**src/rtl/fractal_dispatch.sv**
```systemverilog
// Two-engine pixel dispatcher: hands raster coordinates to alternating engines and
// retires their results strictly in raster order toward the pixel packer.
module fractal_dispatch #(
    parameter int X_SIZE = 640,
    parameter int Y_SIZE = 480
) (
    input  logic        out_stream_aclk,
    input  logic        periph_reset,
    input  logic        enable,
    output logic [1:0]  eng_start,
    output logic [9:0]  eng_x,
    output logic [8:0]  eng_y,
    input  logic [1:0]  eng_ready,
    input  logic [1:0]  eng_rvalid,
    input  logic [15:0] eng_riter,
    output logic [1:0]  eng_rack,
    output logic        out_valid,
    input  logic        out_ready,
    output logic [7:0]  out_iter,
    output logic        out_sof,
    output logic        out_eol,
    output logic        frame_done
);

    localparam logic [9:0] X_LAST = 10'(X_SIZE - 1);
    localparam logic [8:0] Y_LAST = 9'(Y_SIZE - 1);

    typedef enum logic {
        ENG_FREE = 1'b0,
        ENG_BUSY = 1'b1
    } eng_state_t;

    eng_state_t eng_state      [2];
    eng_state_t eng_state_next [2];
    logic [1:0] busy;

    logic       dp, rp;
    logic [9:0] dx, rx;
    logic [8:0] dy, ry;
    logic       dispatch, retire;

    // NOTE: every signal driven here gets a default before any conditional update,
    // otherwise the unassigned paths would infer latches.
    always_comb begin
        for (int i = 0; i < 2; i++) begin
            busy[i] = (eng_state[i] == ENG_BUSY);
        end

        // busy is the registered value, so a freshly racked engine restarts a cycle later
        dispatch  = !periph_reset && enable && eng_ready[dp] && !busy[dp];
        eng_start = '0;
        if (dispatch) begin
            eng_start[dp] = 1'b1;
        end
        eng_x = dx;
        eng_y = dy;

        // Only the engine at the retire pointer may present, keeping raster order
        out_valid = eng_rvalid[rp] && busy[rp];
        out_iter  = rp ? eng_riter[15:8] : eng_riter[7:0];
        out_sof   = (rx == '0) && (ry == '0);
        out_eol   = (rx == X_LAST);
        retire    = out_valid && out_ready;
        eng_rack  = '0;
        if (retire) begin
            eng_rack[rp] = 1'b1;
        end
    end

    always_comb begin
        for (int i = 0; i < 2; i++) begin
            eng_state_next[i] = eng_state[i];
            case (eng_state[i])
                ENG_FREE: if (eng_start[i]) eng_state_next[i] = ENG_BUSY;
                ENG_BUSY: if (eng_rack[i])  eng_state_next[i] = ENG_FREE;
                default:                    eng_state_next[i] = ENG_FREE;
            endcase
        end
    end

    // NOTE: state registers use non-blocking assignments so every flop samples
    // the pre-edge values regardless of statement order.
    always_ff @(posedge out_stream_aclk or posedge periph_reset) begin
        if (periph_reset) begin
            for (int i = 0; i < 2; i++) begin
                eng_state[i] <= ENG_FREE;
            end
            dp         <= 1'b0;
            dx         <= '0;
            dy         <= '0;
            rp         <= 1'b0;
            rx         <= '0;
            ry         <= '0;
            frame_done <= 1'b0;
        end else begin
            eng_state  <= eng_state_next;
            frame_done <= retire && (rx == X_LAST) && (ry == Y_LAST);

            if (dispatch) begin
                dp <= ~dp;
                if (dx == X_LAST) begin
                    dx <= '0;
                    dy <= (dy == Y_LAST) ? '0 : dy + 9'd1;
                end else begin
                    dx <= dx + 10'd1;
                end
            end

            if (retire) begin
                rp <= ~rp;
                if (rx == X_LAST) begin
                    rx <= '0;
                    ry <= (ry == Y_LAST) ? '0 : ry + 9'd1;
                end else begin
                    rx <= rx + 10'd1;
                end
            end
        end
    end

endmodule

```
**config.mk**
```make
export PLATFORM = ihp-sg13g2
export DESIGN_NAME = fractal_dispatch
export DESIGN_NICKNAME = d
export VERILOG_FILES = /design/src/rtl/fractal_dispatch.sv
export SDC_FILE = /design/constraint.sdc
export NUM_CORES = 1
export LEC_CHECK = 0
export ABC_AREA = 1
export BUFFER_PORTS_ARGS = -buffer_cell sg13g2_buf_2
export CAP_MARGIN = 20
export CORE_ASPECT_RATIO = 2
export CORE_MARGIN = 25
export CORE_UTILIZATION = 35
export DETAILED_ROUTE_END_ITERATION = 8
export PLACE_DENSITY = 0.66
export SYNTH_ARGS = -nofsm -noshare
export SYNTH_HDL_FRONTEND = slang
export SYNTH_SLANG_ARGS = --single-unit
export TNS_END_PERCENT = 10
```
**constraint.sdc**
```tcl
create_clock -name out_stream_aclk -period 1.5 [get_ports out_stream_aclk]
set_input_delay 0.3 -clock out_stream_aclk [delete_from_list [all_inputs] [get_ports out_stream_aclk]]
set_output_delay 0.3 -clock out_stream_aclk [all_outputs]
set_load 0.02 [all_outputs]
```
==> results of run 1 <==
where the power goes:
| part | total [W] | switching, W | internal (W) |
|---|---|---|---|
| Sequential | 0.00193 | 0.000137 | 0.00179 |
| Clock | 0.000744 | 0.000293 | 0.000450 |
| Combinational | 0.000610 | 0.000316 | 0.000294 |
cell usage in the layout, fill, tap and decap left out, types with 10 or more instances in the layout:
master     n
nor2b_1   12
buf_2     60
nor2_1    30
xnor2_1   17
nand2_1   34
nand2_2   12
dfrbpq_1  43
inv_1     27
buf_8     10
nand3_1   20
a21oi_1   14
sequential cells by signal (all words and copies together) (netlist names):
signal      count
busy            2
dp              1
eng_x          10
eng_y           9
frame_done      1
rp              1
rx             10
ry              9
routing by layer:
layer,share of wire,GRT usage
Metal5,0.00085,0
Metal4,0.013,0
Metal3,0.42,0.0648
Metal2,0.57,0.126
cell type report:
class	instances	area [µm²]
fill	716	6600
sequential	43	2110
multi-input combinational	192	1890
timing repair buffer	68	619
clock buffer	9	212
inverter	26	152
clock inverter	5	27.2
stage by stage:
step                       util  hold slack [ps]  total power, W
after detailed placement  0.411              289         0.00256
after global placement    0.411              278         0.00255
after floorplan               -              271         0.00238
after CTS                 0.431              299         0.00332
final                     0.431              297         0.00328
after global routing      0.431              319         0.00342
kinds of logic after synthesis:
family	synth area share
xor gates and xnor gates	0.0657
DFF	0.502
buffers and inverters	0.0471
muxes	0.0346
and+or+nand+nor	0.308
AOI/OAI and AO/OA	0.0428
how the worst max path moves through the flow:
stage | cells after the start | end | slack [ps]
after detailed placement | 8 | eng_y[7]$_DFFE_PP0P_ | 220
final | 4 | out_eol | 200
after CTS | 4 | out_eol | 170
after global routing | 5 | out_eol | 110
after floorplan | 1 | busy[0]$_DFF_PP0_ | 240
after global placement | 8 | eng_y[7]$_DFFE_PP0P_ | 250
cells in the mapped netlist (all sizes together):
cell type / instances
nand3: 20
nand2b: 7
dfrbpq: 43
nor2b: 17
nand2: 46
buf: 1
mux2: 8
xor2: 2
a21o: 2
nor4: 5
nand4: 5
xnor2: 17
nor3: 10
o21ai: 3
inv: 26
a21oi: 14
nor2: 36
critical path, cell delays in order (launching register included):
cell	delay [ps]
dfrbpq_1	210
nor2_2	100
nand2_1	160
nor3_1	210
buf_2	160
==> flow_metrics.env, run 1 <==
export IMPL_outcome="finished, final reports clean"
export IMPL_drv_fanout=0
export IMPL_crit_type="flip-flop to output pin"
export IMPL_reg2reg_to="ry[4]$_DFFE_PP0P_"
export IMPL_rows=40
export IMPL_syn2layout_area_growth_pct=19.4
export IMPL_fin_nets=364
export IMPL_leakage_nw=437
export IMPL_netlist_top_cells_area="dfrbpq_1, nand2_1, xnor2_1"
export IMPL_grtUsageTotal=0.0462
export IMPL_globalplace_congestion=0.577
export IMPL_hold_depth=1
export IMPL_grt_max_degree=9
export IMPL_routed_wirelength_um=8270
export IMPL_num_antenna_cells=0
export IMPL_worstHoldEndpoint="eng_x[3]$_DFFE_PP0P_"
export IMPL_hold_violations=0
export IMPL_synthDistinctLibCells=23
export IMPL_grt_setup_unrepaired="false"
export IMPL_clkTransAtPathRegs_ps=30
export IMPL_dp_hpwl_um=6850
export IMPL_cts_max_path_buffers=2
export IMPL_slew_headroom=0.903
export IMPL_worst_slew_pin_slew_ps=243
export IMPL_ir_drop_uv=10000
export IMPL_die_h_um=205
export IMPL_drive_above_1_share=0.289
export IMPL_setup_viol=0
export IMPL_maxCapViolCount=0
export IMPL_synth_area_mm2=0.00420
export IMPL_finish_instance_area_mm2=0.00501
export IMPL_fin_setup_tns_ps=0
export IMPL_postSynthCellCount=262
export IMPL_nWellTaps=0
export IMPL_max_freq_mhz=771
export IMPL_min_from="eng_x[3]$_DFFE_PP0P_"
export IMPL_fin_ws_ps=203
export IMPL_fin_cells=343
export IMPL_drtAntennaViolNets=0
export IMPL_cts_resized_gates=0
export IMPL_avgRoutedWirePerCell_um=24.1
export IMPL_r2r_cells=6
export IMPL_critPathLaunchType="flip-flop"
export IMPL_syn_avg_cell_area_um2=16.0
export IMPL_die_area_mm2=0.0261
export IMPL_finalClockSkew_ps=3.68
export IMPL_core_mm2=0.0116
export IMPL_dp_cells=329
export IMPL_synth_top_area_frac=0.502
export IMPL_end_kind="output pin"
export IMPL_crit_path_start="rx[7]$_DFFE_PP0P_"
export IMPL_min_period_ps=1300
export IMPL_syn_num_nets=286
export IMPL_cp_max_fo=4
export IMPL_post_cts_setup_buffers=0
export IMPL_initial_utilization=0.361
export IMPL_via_per_inst=5.61
export IMPL_cts_tree="done"
export IMPL_synth_warnings=1
export IMPL_synth_top_cell_by_area="dfrbpq_1"
export IMPL_drv_slew=0
export IMPL_holdBufCountCts=0
export IMPL_wl_metal3_um=3470
export IMPL_io_buffers=58
export IMPL_crit_required_ps=1200
export IMPL_vias=1925
export IMPL_htree_levels=3
export IMPL_cp_data_arrival_time_ps=1000
export IMPL_numCtsBuffers=9
export IMPL_die_w_um=127
export IMPL_drt_iter0_drc=116
export IMPL_wl_metal2_um=4680
export IMPL_dr_wl_metal4_um=110
export IMPL_regToRegSetupSlack_ps=360
export IMPL_regToRegStartpoint="rx[0]$_DFFE_PP0P_"
export IMPL_antenna_found_initial=0
export IMPL_grt_remaining_overflow=0
export IMPL_synth_seq_area_share=0.502
export IMPL_finalCritPeriodShare=0.865
export IMPL_clk_latency_ps=170
export IMPL_pre_cts_ws_ps=220
export IMPL_cts_root_buf="buf_8"
export IMPL_first_pass_iters=5
export IMPL_drcViolationCount=0
export IMPL_hold_path_class="flip-flop to flip-flop"
export IMPL_power_density_mw_per_mm2=655
export IMPL_grt_pass1_wl_um=13100
export IMPL_place_area_mm2=0.00477
export IMPL_grt_pass1_vias=1999
export IMPL_synth_seq_cells=43
export IMPL_clock_sinks=43
export IMPL_io_pins=59
(Power assumes the default switching activity.)
==> run 2, diff against run 1 <==
Settings changed: CORE_MARGIN 25 to not set.
==> run 2 against run 1 <==
  * Worst hold slack got worse by 6.9 ps
  * Worst setup slack got worse by 10 ps
  * Power barely moved
  * Final cell count fell by 0.58%
  * Global-route usage rose by 0.52 points
  * Core utilization fell by 0.13 points
  * Critical endpoint unchanged
  * First-iteration DRC count rose by 14%
  * Sequential share of layout area rose by 0.12 points
==> flow_metrics.env, run 2 (synthesis gave the netlist of run 1 again) <==
export IMPL_grt_use_metal2=0.143
export IMPL_holdBufCountCts=0
export IMPL_max_freq_mhz=765
export IMPL_die_h_um=190
export IMPL_die_w_um=112
export IMPL_slew_headroom=0.906
export IMPL_drv_slew=0
export IMPL_cts_max_path_buffers=2
export IMPL_maxCapViolCount=0
export IMPL_clkTransAtPathRegs_ps=30
export IMPL_cts_root_buf="buf_8"
export IMPL_drt_iter0_drc=132
export IMPL_power_density_mw_per_mm2=656
export IMPL_end_kind="output pin"
export IMPL_final_util=0.430
export IMPL_drcViolationCount=0
export IMPL_clk_latency_ps=170
export IMPL_rows=40
export IMPL_vias=1897
export IMPL_min_period_ps=1310
export IMPL_grt_max_degree=9
export IMPL_final_cell_mix="buf_2, dfrbpq_1, nand2_1"
export IMPL_io_pins=59
export IMPL_io_buffers=58
export IMPL_via_per_inst=5.56
export IMPL_grt_pass1_wl_um=12200
export IMPL_drive_above_1_share=0.290
export IMPL_numCtsBuffers=9
export IMPL_drv_fanout=0
export IMPL_finalClockSkew_ps=3.48
export IMPL_nWellTaps=0
export IMPL_hold_path_class="flip-flop to flip-flop"
export IMPL_grt_busiest_layer="Metal2"
export IMPL_cp_max_fo=4
export IMPL_initial_utilization=0.361
export IMPL_syn2layout_area_growth_pct=19.0
export IMPL_antenna_found_initial=0
export IMPL_slowest_stage="nor3_1"
export IMPL_fillCellCount=734
export IMPL_die_area_mm2=0.0213
export IMPL_grt_pass1_vias=1897
export IMPL_fin_nets=362
export IMPL_cp_data_arrival_time_ps=1010
export IMPL_setup_viol=0
export IMPL_drtAntennaViolNets=0
export IMPL_first_pass_iters=4
export IMPL_avgRoutedWirePerCell_um=22.4
export IMPL_htree_levels=3
export IMPL_leakage_nw=436
export IMPL_crit_type="flip-flop to output pin"
export IMPL_outcome="finished, final reports clean"
export IMPL_post_cts_setup_buffers=0
export IMPL_cts_resized_gates=0
export IMPL_crit_chain="nor2_2 -> nand2_1 -> nor3_1 -> buf_2"
export IMPL_ir_drop_uv=3280
export IMPL_fin_setup_tns_ps=0
export IMPL_critPathLaunchType="flip-flop"
export IMPL_grt_remaining_overflow=0
export IMPL_clock_sinks=43
export IMPL_routed_wirelength_um=7650
export IMPL_cts_tree="done"
export IMPL_worst_slew_pin_slew_ps=235
export IMPL_cpPeakStageDelay_ps=220
export IMPL_mostFrequentLayoutCell="buf_2"
export IMPL_globalplace_congestion=0.478
export IMPL_hold_violations=0
export IMPL_grt_use_metal3=0.0695
export IMPL_finalCritPeriodShare=0.871
export IMPL_dp_hpwl_um=6250
export IMPL_grt_use_metal4=0.00131
export IMPL_grtUsageTotal=0.0514
export IMPL_crit_required_ps=1200
export IMPL_grt_setup_unrepaired="false"
export IMPL_num_antenna_cells=0
export IMPL_core_mm2=0.0116
## run 2: where the power goes
| part | switching, W | internal [W] |
|---|---|---|
| logic | 0.000310 | 0.000293 |
| registers | 0.000139 | 0.00179 |
| clock network | 0.000296 | 0.000451 |
## run 2: critical path: cells and delay by family, from the launching register on
| family | cells | cell delay [ps] |
|---|---|---|
| buffers and inverters | 1 | 160 |
| AND/OR/NAND/NOR | 3 | 480 |
| flip-flops | 1 | 210 |
## run 2: through the flow
step	hold slack, ps	total power (W)	area, µm²	std cells	worst slack [ps]
6_report	290	0.00328	5000	341	193
5_1_grt	302	0.00343	5000	341	90.6
4_1_cts	293	0.00331	5000	341	166
3_5_place_dp	283	0.00256	4760	327	208
3_3_place_gp	279	0.00254	4760	327	247
2_1_floorplan	271	0.00238	4200	262	242
## run 2: worst paths after layout
check,cells past startpoint,to,slack [ps],startpoint
max,4,out_eol,190,rx[7]$_DFFE_PP0P_
max in group asynchronous,3,eng_x[5]$_DFFE_PP0P_,690,periph_reset
min reg2reg,1,eng_x[3]$_DFFE_PP0P_,290,eng_x[3]$_DFFE_PP0P_
min in group asynchronous,2,eng_x[8]$_DFFE_PP0P_,500,periph_reset
max reg2reg,6,ry[3]$_DFFE_PP0P_,330,rx[0]$_DFFE_PP0P_
min,1,eng_x[3]$_DFFE_PP0P_,290,eng_x[3]$_DFFE_PP0P_
## run 2: routing by layer
metal	part of all wire	wire (µm)
Metal5	0	0
Metal3	0.41	3110
Metal4	0.015	111
Metal2	0.58	4430
## run 2: layout make-up
cell class | count | area, µm² | share of cell area
flip-flops and latches | 43 | 2110 | 0.422
multi-input cells | 192 | 1890 | 0.379
repair buffers | 66 | 604 | 0.121
clock buffers | 9 | 212 | 0.0425
inverters | 26 | 152 | 0.0305
clock inverters | 5 | 27.2 | 0.00545
